This design was run with a modified .lib file in place of the original IHP SG13G2 PDK's. Gate delays, capacitances and power were changed (see the excerpt below), so these are not the results of the original IHP SG13G2. The PDK's .lef, .gds and wire RC files are unchanged.

### src/rtl/mem_arbiter.sv
// Arbiter sharing one single-port memory between the instruction-fetch port and
// the data-memory port; DM has priority, a grant streak counter protects fetch.
module mem_arbiter #(
    parameter int ADDR_WIDTH         = 16,
    parameter int DATA_WIDTH         = 16,
    parameter int FETCH_STARVE_LIMIT = 4
) (
    input  logic                  CLK,
    input  logic                  RST,
    input  logic                  IF_REQ,
    input  logic [ADDR_WIDTH-1:0] IF_ADDR,
    output logic                  IF_ACK,
    output logic [DATA_WIDTH-1:0] IF_RDATA,
    input  logic                  DM_REQ,
    input  logic                  DM_WE,
    input  logic [ADDR_WIDTH-1:0] DM_ADDR,
    input  logic [DATA_WIDTH-1:0] DM_WDATA,
    output logic                  DM_ACK,
    output logic [DATA_WIDTH-1:0] DM_RDATA,
    output logic [ADDR_WIDTH-1:0] MEM_ADDR,
    output logic [DATA_WIDTH-1:0] MEM_DATA,
    output logic                  MEM_WRITE,
    input  logic [DATA_WIDTH-1:0] MEMOUT
);

    typedef enum logic [2:0] {
        S_IDLE,
        S_GRANT_IF,
        S_GRANT_DM,
        S_RESP_IF,
        S_RESP_DM
    } state_t;

    localparam logic [3:0] LP_LIMIT = 4'(FETCH_STARVE_LIMIT);

    state_t                r_state;
    state_t                w_next;
    logic [3:0]            r_streak;
    logic [ADDR_WIDTH-1:0] r_addr;
    logic [DATA_WIDTH-1:0] r_wdata;
    logic                  r_we;
    logic [DATA_WIDTH-1:0] r_if_rdata;
    logic [DATA_WIDTH-1:0] r_dm_rdata;
    logic                  w_pick_dm;
    logic                  w_pick_if;
    logic                  w_starved;

    function automatic logic [3:0] sat_inc(input logic [3:0] v);
        return (v == 4'hF) ? v : v + 4'd1;
    endfunction

    assign w_starved = (r_streak >= LP_LIMIT);

    always_ff @(posedge CLK or posedge RST) begin
        if (RST) begin
            r_state <= S_IDLE;
        end else begin
            r_state <= w_next;
        end
    end

    // Next state and outputs; a reset forces IDLE, which clears ACKs and MEM_WRITE at once.
    always_comb begin
        w_next    = r_state;
        w_pick_dm = 1'b0;
        w_pick_if = 1'b0;
        IF_ACK    = 1'b0;
        DM_ACK    = 1'b0;
        MEM_WRITE = 1'b0;
        IF_RDATA  = r_if_rdata;
        DM_RDATA  = r_dm_rdata;
        case (r_state)
            S_IDLE: begin
                if (DM_REQ && !(IF_REQ && w_starved)) begin
                    w_pick_dm = 1'b1;
                    w_next    = S_GRANT_DM;
                end else if (IF_REQ) begin
                    w_pick_if = 1'b1;
                    w_next    = S_GRANT_IF;
                end
            end
            S_GRANT_IF: begin
                w_next = S_RESP_IF;
            end
            S_GRANT_DM: begin
                MEM_WRITE = r_we;
                w_next    = S_RESP_DM;
            end
            S_RESP_IF: begin
                IF_ACK   = 1'b1;
                IF_RDATA = MEMOUT;
                w_next   = S_IDLE;
            end
            S_RESP_DM: begin
                DM_ACK   = 1'b1;
                DM_RDATA = MEMOUT;
                w_next   = S_IDLE;
            end
            default: begin
                w_next = S_IDLE;
            end
        endcase
    end

    // Request latch and streak counter, updated only on the winning IDLE edge.
    always_ff @(posedge CLK or posedge RST) begin
        if (RST) begin
            r_streak <= 4'd0;
            r_addr   <= '0;
            r_wdata  <= '0;
            r_we     <= 1'b0;
        end else if (w_pick_dm) begin
            r_streak <= IF_REQ ? sat_inc(r_streak) : 4'd0;
            r_addr   <= DM_ADDR;
            r_wdata  <= DM_WDATA;
            r_we     <= DM_WE;
        end else if (w_pick_if) begin
            r_streak <= 4'd0;
            r_addr   <= IF_ADDR;
            r_we     <= 1'b0;
        end
    end

    always_ff @(posedge CLK or posedge RST) begin
        if (RST) begin
            r_if_rdata <= '0;
            r_dm_rdata <= '0;
        end else begin
            if (r_state == S_RESP_IF) begin
                r_if_rdata <= MEMOUT;
            end
            if (r_state == S_RESP_DM) begin
                r_dm_rdata <= MEMOUT;
            end
        end
    end

    assign MEM_ADDR = r_addr;
    assign MEM_DATA = r_wdata;

endmodule

### config.mk
export PLATFORM = ihp-sg13g2
export DESIGN_NAME = mem_arbiter
export DESIGN_NICKNAME = d
export VERILOG_FILES = /design/src/rtl/mem_arbiter.sv
export SDC_FILE = /design/constraint.sdc
export NUM_CORES = 1
export LEC_CHECK = 0
export ABC_CLOCK_PERIOD_IN_PS = 3250
export BUFFER_PORTS_ARGS = -buffer_cell sg13g2_buf_2
export CAP_MARGIN = 20
export CORE_MARGIN = 20
export CORE_UTILIZATION = 40
export CTS_CLUSTER_SIZE = 7
export DETAILED_ROUTE_END_ITERATION = 12
export GPL_ROUTABILITY_DRIVEN = 0
export GPL_TIMING_DRIVEN = 0
export LIB_FILES = /design/modified/sg13g2_stdcell_typ_1p20V_25C.lib
export PLACE_DENSITY = 0.69
export REMOVE_ABC_BUFFERS = 1
export SLEW_MARGIN = 10
export SYNTH_ARGS = -nofsm -noshare
export SYNTH_HDL_FRONTEND = slang
export SYNTH_SLANG_ARGS = --single-unit
### constraint.sdc
create_clock -name CLK -period 3.25 [get_ports CLK]
set_input_delay 0.325 -clock CLK [delete_from_list [all_inputs] [get_ports CLK]]
set_output_delay 0.325 -clock CLK [all_outputs]
set_load 0.01 [all_outputs]
### ihp-sg13g2_excerpts/config.mk
# Some lines of ihp-sg13g2/config.mk
# The design's config.mk overrides what is set with ?=.
export DONT_USE_CELLS += \
sg13g2_lgcp_1 \
sg13g2_sighold \
sg13g2_slgcp_1 \
sg13g2_dfrbp_2
export IO_PLACER_V ?= Metal2
export IO_PLACER_H ?= Metal3
export MIN_ROUTING_LAYER    ?= Metal2
export MAX_ROUTING_LAYER    ?= Metal5
### ihp-sg13g2_excerpts/tech.lef
# Some lines of ihp-sg13g2/lef/sg13g2_tech.lef
LAYER Metal2
  TYPE ROUTING ;
  DIRECTION VERTICAL ;
  PITCH 0.48 ;
  WIDTH 0.20 ;
END Metal2
LAYER Metal3
  TYPE ROUTING ;
  DIRECTION HORIZONTAL ;
  PITCH 0.42 ;
  WIDTH 0.20 ;
END Metal3
LAYER Metal4
  TYPE ROUTING ;
  DIRECTION VERTICAL ;
  PITCH 0.48 ;
  WIDTH 0.20 ;
END Metal4
LAYER Metal5
  TYPE ROUTING ;
  DIRECTION HORIZONTAL ;
  PITCH 0.42 ;
  WIDTH 0.20 ;
END Metal5
# Some lines of ihp-sg13g2/lef/sg13g2_stdcell.lef
SITE CoreSite
  CLASS CORE ;
  SIZE 0.48 BY 3.78 ;
END CoreSite
### ihp-sg13g2_excerpts/setRC.tcl
# Some lines of ihp-sg13g2/setRC.tcl
# kohm/um and pF/um, for estimates until the routed wires are extracted.
set_layer_rc -layer Metal2 -resistance 2.53519E-03 -capacitance 1.69121E-04
set_layer_rc -layer Metal3 -resistance 1.54329E-03 -capacitance 1.82832E-04
set_layer_rc -layer Metal4 -resistance 6.31424E-04 -capacitance 1.66454E-04
set_layer_rc -layer Metal5 -resistance 6.84051E-04 -capacitance 8.57431E-05
set_wire_rc -signal -resistance 2.07259E-03 -capacitance 1.73072E-04
set_wire_rc -clock -resistance 2.48603E-03 -capacitance 1.44812E-04
### ihp-sg13g2_excerpts/modified/cells.lib
/* Modified .lib (not the original IHP SG13G2 values) */
/* An excerpt, not the whole library; the values are the modified ones that the flow read. Cells:
   for some kinds of gate, the type with the most instances after synthesis. Some cells of the worst
   setup path after synthesis are included. Some of that path's arcs have their delay table, with
   only the index points near the path's slews and loads. Where several tables fit an arc's edges,
   the slowest sets its delay; tables that set no delay on this path are left out. The other tables
   are samples, cut to their first index points. Other cells, attributes and tables are omitted. */
/* /design/modified/sg13g2_stdcell_typ_1p20V_25C.lib (modified) */
library (sg13g2_stdcell_typ_1p20V_25C) {
  delay_model : table_lookup;
  capacitive_load_unit (1,pf);
  leakage_power_unit : "1pW";
  time_unit : "1ns";
  voltage_unit : "1V";
  nom_voltage : 1.2;
  power_lut_template (POWER_7x7ds1) {
    variable_1 : input_transition_time;
    variable_2 : total_output_net_capacitance;
  }
  lu_table_template (TIMING_DELAY_7x7ds1) {
    variable_1 : input_net_transition;
    variable_2 : total_output_net_capacitance;
  }
  power_lut_template (passive_POWER_7x1ds1) {
    variable_1 : input_transition_time;
  }
  cell (sg13g2_a22oi_1) {
    area : 10.8486;
    cell_leakage_power : 115.258;
    pin (Y) {
      direction : "output";
      function : "!((A1*A2)+(B1*B2))";
      timing () {
        related_pin : "A1";
        timing_sense : negative_unate;
        timing_type : combinational;
        cell_rise (TIMING_DELAY_7x7ds1) {
          index_1 ("0.0186, 0.0966");
          index_2 ("0.001, 0.0234");
          values ( \
            "0.0681349, 0.233793", \
            "0.103355, 0.275759" \
          );
        }
      }
      internal_power () {
        related_pin : "B2";
        rise_power (POWER_7x7ds1) {
          index_1 ("0.0186, 0.0966, 0.174");
          index_2 ("0.001, 0.0234");
          values ( \
            "0.00323952, 0.00354542", \
            "0.002908, 0.00326234", \
            "0.00297361, 0.00323804" \
          );
        }
      }
    }
    pin (A1) {
      direction : "input";
      capacitance : 0.00360019;
    }
    pin (A2) {
      direction : "input";
      capacitance : 0.003591;
    }
    pin (B1) {
      direction : "input";
      capacitance : 0.00352393;
    }
    pin (B2) {
      direction : "input";
      capacitance : 0.00349785;
    }
  }
  cell (sg13g2_and3_1) {
    area : 12.7008;
    cell_leakage_power : 58.6648;
    pin (X) {
      direction : "output";
      function : "(A*B*C)";
      timing () {
        related_pin : "A";
        timing_sense : positive_unate;
        timing_type : combinational;
        cell_rise (TIMING_DELAY_7x7ds1) {
          index_1 ("0.0186, 0.0966");
          index_2 ("0.001, 0.0234, 0.039");
          values ( \
            "0.101587, 0.187024, 0.236702", \
            "0.137521, 0.223534, 0.273538" \
          );
        }
      }
    }
    pin (A) {
      direction : "input";
      capacitance : 0.00294144;
    }
    pin (B) {
      direction : "input";
      capacitance : 0.00291672;
    }
    pin (C) {
      direction : "input";
      capacitance : 0.00292608;
    }
  }
  cell (sg13g2_buf_8) {
    area : 23.5872;
    cell_leakage_power : 588.787;
    pin (X) {
      direction : "output";
      function : "A";
      timing () {
        related_pin : "A";
        timing_sense : positive_unate;
        timing_type : combinational;
        cell_rise (TIMING_DELAY_7x7ds1) {
          index_1 ("0.3294, 0.6408");
          index_2 ("0.001, 0.1872");
          values ( \
            "0.192305, 0.292859", \
            "0.253605, 0.366104" \
          );
        }
      }
    }
    pin (A) {
      direction : "input";
      capacitance : 0.00693828;
    }
  }
  cell (sg13g2_dfrbpq_1) {
    area : 48.9888;
    cell_leakage_power : 331.835;
    pin (Q) {
      direction : "output";
      function : "IQ";
      timing () {
        related_pin : "CLK";
        timing_sense : non_unate;
        timing_type : rising_edge;
        cell_rise (TIMING_DELAY_7x7ds1) {
          index_1 ("0.0186, 0.0966");
          index_2 ("0.001, 0.0234");
          values ( \
            "0.262604, 0.372214", \
            "0.325723, 0.436299" \
          );
        }
      }
    }
    pin (CLK) {
      direction : "input";
      capacitance : 0.00232653;
      internal_power () {
        rise_power (passive_POWER_7x1ds1) {
          index_1 ("0.0186, 0.0966, 0.174");
          values ( \
            "0.0102735, 0.00991427, 0.00993882" \
          );
        }
      }
    }
    pin (D) {
      direction : "input";
      capacitance : 0.00119248;
    }
    pin (RESET_B) {
      direction : "input";
      capacitance : 0.00427279;
    }
    ff (IQ,IQN) {
      clear : "RESET_B'";
      clocked_on : "CLK";
      next_state : "D";
    }
  }
  cell (sg13g2_inv_1) {
    area : 5.4432;
    cell_leakage_power : 31.5016;
    pin (Y) {
      direction : "output";
      function : "!(A)";
    }
    pin (A) {
      direction : "input";
      capacitance : 0.00298215;
    }
  }
  cell (sg13g2_inv_2) {
    area : 7.2576;
    pin (Y) {
      direction : "output";
      function : "!(A)";
      timing () {
        related_pin : "A";
        timing_sense : negative_unate;
        timing_type : combinational;
        cell_fall (TIMING_DELAY_7x7ds1) {
          index_1 ("0.0966, 0.174, 0.3294");
          index_2 ("0.001, 0.0468, 0.078");
          values ( \
            "0.0612504, 0.209876, 0.277522", \
            "0.0769023, 0.27063, 0.350145", \
            "0.0965397, 0.361358, 0.463633" \
          );
        }
      }
    }
    pin (A) {
      direction : "input";
      capacitance : 0.00590188;
    }
  }
  cell (sg13g2_mux2_1) {
    area : 18.144;
    cell_leakage_power : 187.218;
    pin (X) {
      direction : "output";
      function : "(!S*A0)+(S*A1)";
      timing () {
        related_pin : "S";
        timing_sense : negative_unate;
        timing_type : combinational;
        when : "(A0 * !A1)";
        cell_fall (TIMING_DELAY_7x7ds1) {
          index_1 ("0.0186, 0.0966");
          index_2 ("0.001, 0.0234");
          values ( \
            "0.142765, 0.210825", \
            "0.177152, 0.245137" \
          );
        }
      }
      internal_power () {
        related_pin : "S";
        rise_power (POWER_7x7ds1) {
          index_1 ("0.0186, 0.0966");
          index_2 ("0.001, 0.0234");
          values ( \
            "0.0107106, 0.0111597", \
            "0.0106028, 0.0110291" \
          );
        }
      }
    }
    pin (A0) {
      direction : "input";
      capacitance : 0.00289177;
    }
    pin (A1) {
      direction : "input";
      capacitance : 0.00299999;
    }
    pin (S) {
      direction : "input";
      capacitance : 0.00525232;
    }
  }
  cell (sg13g2_nand2_1) {
    area : 7.2576;
    cell_leakage_power : 37.373;
    pin (Y) {
      direction : "output";
      function : "!(A*B)";
      timing () {
        related_pin : "A";
        timing_sense : negative_unate;
        timing_type : combinational;
        cell_rise (TIMING_DELAY_7x7ds1) {
          index_1 ("0.0186, 0.0966");
          index_2 ("0.001, 0.0234, 0.039");
          values ( \
            "0.022718, 0.0868603, 0.130096", \
            "0.0437056, 0.129513, 0.174291" \
          );
        }
      }
    }
    pin (A) {
      direction : "input";
      capacitance : 0.00277049;
    }
    pin (B) {
      direction : "input";
      capacitance : 0.002859;
    }
  }
  cell (sg13g2_nor3_1) {
    area : 9.072;
    cell_leakage_power : 76.0673;
    pin (Y) {
      direction : "output";
      function : "!(A+B+C)";
    }
    pin (A) {
      direction : "input";
      capacitance : 0.0030712;
    }
    pin (B) {
      direction : "input";
      capacitance : 0.00308271;
    }
    pin (C) {
      direction : "input";
      capacitance : 0.00295674;
    }
  }
  cell (sg13g2_nor3_2) {
    area : 16.3296;
    pin (Y) {
      direction : "output";
      function : "!(A+B+C)";
      timing () {
        related_pin : "A";
        timing_sense : negative_unate;
        timing_type : combinational;
        cell_rise (TIMING_DELAY_7x7ds1) {
          index_1 ("0.0186, 0.0966");
          index_2 ("0.001, 0.0468, 0.078");
          values ( \
            "0.0795953, 0.312945, 0.469485", \
            "0.108175, 0.344133, 0.50124" \
          );
        }
      }
    }
    pin (A) {
      direction : "input";
      capacitance : 0.00587488;
    }
    pin (B) {
      direction : "input";
      capacitance : 0.00586684;
    }
    pin (C) {
      direction : "input";
      capacitance : 0.00568329;
    }
  }
  cell (sg13g2_o21ai_1) {
    area : 9.072;
    cell_leakage_power : 54.4552;
    pin (Y) {
      direction : "output";
      function : "!((A1+A2)*B1)";
      timing () {
        related_pin : "A1";
        timing_sense : negative_unate;
        timing_type : combinational;
        cell_rise (TIMING_DELAY_7x7ds1) {
          index_1 ("0.0186, 0.0966, 0.174");
          index_2 ("0.001, 0.0234, 0.039");
          values ( \
            "0.120315, 0.402529, 0.595771", \
            "0.171627, 0.460858, 0.65461", \
            "0.204991, 0.510777, 0.705238" \
          );
        }
      }
    }
    pin (A1) {
      direction : "input";
      capacitance : 0.00273096;
    }
    pin (A2) {
      direction : "input";
      capacitance : 0.00270589;
    }
    pin (B1) {
      direction : "input";
      capacitance : 0.0025998;
    }
  }
  cell (sg13g2_xnor2_1) {
    area : 14.5152;
    cell_leakage_power : 79.8545;
    pin (Y) {
      direction : "output";
      function : "!(A^B)";
      timing () {
        related_pin : "A";
        timing_sense : non_unate;
        timing_type : combinational;
        cell_rise (TIMING_DELAY_7x7ds1) {
          index_1 ("0.0186, 0.0966, 0.174");
          index_2 ("0.001, 0.0234, 0.039");
          values ( \
            "0.0745227, 0.255389, 0.378595", \
            "0.112255, 0.299459, 0.423164", \
            "0.135695, 0.337523, 0.462297" \
          );
        }
      }
    }
    pin (A) {
      direction : "input";
      capacitance : 0.00640884;
    }
    pin (B) {
      direction : "input";
      capacitance : 0.00580067;
    }
  }
}
# results with the modified .lib
Use of the excerpt's cells after synthesis --
Cells by type:
- dfrbpq_1 | count 71, area of all instances 3478.2 sq um
- mux2_1 | count 48, area of all instances 870.9 sq um
- nand2_1 | count 20, area of all instances 145.2 sq um
- inv_1 | count 20, area of all instances 108.9 sq um
- a22oi_1 | count 17, area of all instances 184.4 sq um
- buf_8 | count 6, area of all instances 141.5 sq um
- o21ai_1 | count 4, area of all instances 36.3 sq um
- nor3_1 | count 3, area of all instances 27.2 sq um
- nor3_2 | count 2, area of all instances 32.7 sq um
- xnor2_1 | count 1, area of all instances 14.5 sq um
- and3_1 | count 1, area of all instances 12.7 sq um
- inv_2 | count 1, area of all instances 7.3 sq um
- types not in the excerpt (12) | count 34, area of all instances 337.5 sq um
- all cells | count 228, area of all instances 5397.2 sq um

Slew, load and delay along the worst setup path after synthesis --
No wires, ideal clock.
Start of the path: kind register to output, launch clock arrival 0.0000 ns
Arcs:
- dfrbpq_1 | pins CLK->Q, edges rise->rise, input slew 0.0000 ns, output load 0.0209 pF, arc delay 0.3447 ns
- inv_2 | pins A->Y, edges rise->fall, input slew 0.1572 ns, output load 0.0087 pF, arc delay 0.1043 ns
- nor3_2 | pins A->Y, edges fall->rise, input slew 0.0746 ns, output load 0.0442 pF, arc delay 0.3218 ns
- buf_8 | pins A->X, edges rise->rise, input slew 0.3524 ns, output load 0.0577 pF, arc delay 0.2277 ns
- mux2_1 | pins S->X, edges rise->fall, input slew 0.0685 ns, output load 0.0112 pF, arc delay 0.1957 ns
End of the path: arrival 1.1942 ns, required time 2.9250 ns, path slack 1.7308 ns

# results with the modified .lib
==> metrics.cfg <==
[final_layout]
final_cells = 405
final_area_um2 = 7090
antenna_cells = 0
fin_nets = 467
syn_to_final_growth_pct = 31.4
drive_gt1_share_pct = 41.5

[sta]
hold_violations = 0
finalSetupViolCount = 0
period_share_pct = 67.1
max_slew_margin_pct = 86.9
finalMaxSlewViolations = 0
fin_crit_ns = 2.18
worst_slew_pin_slew_ns = 0.328
clock.fmax_mhz = 458
drv_fanout = 1
rsz0062_at_grt = false
final.setup_skew_ns = 0.00335

[power]
powerDensity_nw_per_um2 = 498
p_comb_share_pct = 32.8
power_frac_seq_pct = 50.1
p_sw_uw = 884
p_leak_nw = 346
peakVddDrop_uv = 5590
clockPowerShare_pct = 17.1
internal-power_mw = 2.65
switching_share_pct = 25.0

[worst_setup_path]
crit_arrival_ns = 1.86
slowest_delay_ns = 0.41
crit_slowest_cell = dfrbpq_1
worst-path-max-fanout = 8
crit_path_start_kind = register
crit_chain = inv_2 > nor3_2 > buf_1 > mux2_1 > buf_2
worstPathRequired_ns = 2.92
end_kind = primary output
critPathKind = reg2out

[die]
ios = 136
placementRows = 30
n_tap_cell = 0
start_util_pct = 41.1
die_height_um = 156
dieArea_um2 = 24400
core-area_um2 = 13100
chipWidth_um = 156

[routing]
wl_mm = 12.4
dr.pass1.iters = 4
wl_metal3_mm = 5.80
wl_metal4_um = 70
post_drt_wl_per_cell_um = 30.6
drtIter0Drc = 78
top_layer_used = Metal4
vias_per_cell = 5.43
ant_nets = 0
dr_total_vias = 2200
post-route-drc-count = 0
wl_metal2_mm = 6.51

[global_route]
grt_pass1_wl_mm = 18.4
gr-usage-all-layers_pct = 7.04
grt_max_degree = 17
overflow = 0
grt_pass1_vias = 2529
antenna_found_initial = 0

[placement]
port_buffers = 135
post_dp_cell_area_um2 = 6620
detailed_place_hpwl_mm = 10.0
placedCellCount = 379

[flow_run]
drv_cap = 0

[cts]
clockBufferDepth = 2
cts_buffers = 17
cts-resized-gates = 0
htreeDepth = 4
cts_tree = built
clock_latency_ns = 0.39
post-cts-setup-buffer-count = 0
cts_root_buffer = buf_4
clkSlewWorstSetupHoldPaths_ns = 0.04
clkSinkCount = 71
cts_hold_buf = 0

[synth]
muxShareOfSynthArea_pct = 16.1
syn_avg_cell_area_um2 = 23.7
synth_compound_area_share_pct = 7.25
synth_area_leaders = dfrbpq_1 64%, mux2_1 16%, a22oi_1 3.4%
yosys-top-cells-count = 71 x dfrbpq_1, 48 x mux2_1, 20 x inv_1, 20 x nand2_1, 17 x a22oi_1
ys_seq_area_share_pct = 64.4
syn_inst = 228
synth.most_common_cell = dfrbpq_1
synth_comb_area_leader = multiplexers
synth-simple-area-share_pct = 5.61
yosysTopAreaCell = dfrbpq_1
synth_top_cell_area_share_pct = 64.4
synth_area_um2 = 5400
synth_cell_type_count = 24
ys_ff_latch = 71
yosys_warnings = 1
synthFlopType = dfrbpq_1
synth_xor_area_share_pct = 0.269

[status]
violations = max-fanout violations
status = finished, violations left

[hold_path]
worst_hold_path_type = in2reg

## state kept, by name, indices dropped and copies added, names as in the netlist
name	flops
MEM_ADDR	16
MEM_DATA	16
r_dm_rdata	16
r_if_rdata	16
r_state	3
r_streak	3
r_we	1
## final timing paths
check | startpoint | to | slack (ns) | depth (start not counted)
max | r_state[2]$_DFFE_PP0P_ | DM_RDATA[10] | 1.07 | 5
min | IF_ADDR[0] | MEM_ADDR[0]$_DFFE_PP0P_ | 0.15 | 3
max reg2reg | r_state[0]$_DFFE_PP0P_ | MEM_ADDR[11]$_DFFE_PP0P_ | 1.29 | 7
min reg2reg | r_dm_rdata[3]$_DFF_PP0_ | r_dm_rdata[3]$_DFF_PP0_ | 0.47 | 1
max in group asynchronous | RST | r_dm_rdata[15]$_DFF_PP0_ | 2.08 | 5
min in group asynchronous | RST | r_if_rdata[7]$_DFF_PP0_ | 0.64 | 4
## kinds of logic (layout without fill, tap and decap cells)
group	count (synthesis)	count (layout)
flops	71	71
mux	48	48
compound gates	38	38
simple gates	35	35
buf+inv	35	212
xor+xnor	1	1
## stage by stage
stage          setup TNS (ns)  power (mW)  utilization (%)  hold WS (ns)  setup WS (ns)
2_1_floorplan               0        2.44                -         0.465          0.514
3_3_place_gp           -27.44        2.94             48.8         0.449         -0.399
3_5_place_dp                0        2.97             50.4         0.455           1.28
4_1_cts                     0        3.58             54.1         0.131           1.04
5_1_grt                     0        3.73             54.1         0.120          0.909
6_report                    0        3.53             54.1         0.151           1.07
## power by group through the flow
stage | clock [mW] | sequential, mW | combinational [mW]
final | 0.606 | 1.77 | 1.16
after detailed placement | 0 | 1.78 | 1.19
after global placement | 0 | 1.78 | 1.16
after CTS | 0.621 | 1.77 | 1.19
after floorplan | 0 | 1.80 | 0.639
after global routing | 0.660 | 1.80 | 1.28
## area by class of cell
cell class                 count  area, um2
sequential                    71       3480
timing repair buffer         165       1440
multi-input combinational    122       1580
fill                         731       6030
clock buffer                  26        474
inverter                      21        116
## placed cells by master, fill, tap and decap left out
master    count
a21oi_1      14
a21oi_2       3
a22oi_1      17
and2_1        1
and3_1        1
buf_1        30
buf_2       144
buf_4         1
buf_8        16
dfrbpq_1     71
inv_1        20
inv_2         1
mux2_1       48
nand2_1      20
nand2_2       1
nand2b_1      1
nand3_1       3
nand3b_1      1
nor2_1        1
nor2b_1       1
nor3_1        3
nor3_2        2
o21ai_1       4
xnor2_1       1
## metal layers
layer	up-vias	track usage, %
Metal5	-	0
Metal4	0	0
Metal2	994	16.8
Metal3	16	11.9
Metal1	1190	-
## worst max-delay path: cells and delay by family (launching register included)
| kind | cells | cell delay, ns |
|---|---|---|
| AND/OR/NAND/NOR | 1 | 0.21 |
| flip-flops | 1 | 0.41 |
| buffers and inverters | 3 | 0.60 |
| multiplexers | 1 | 0.25 |
(Power assumes the default switching activity.)
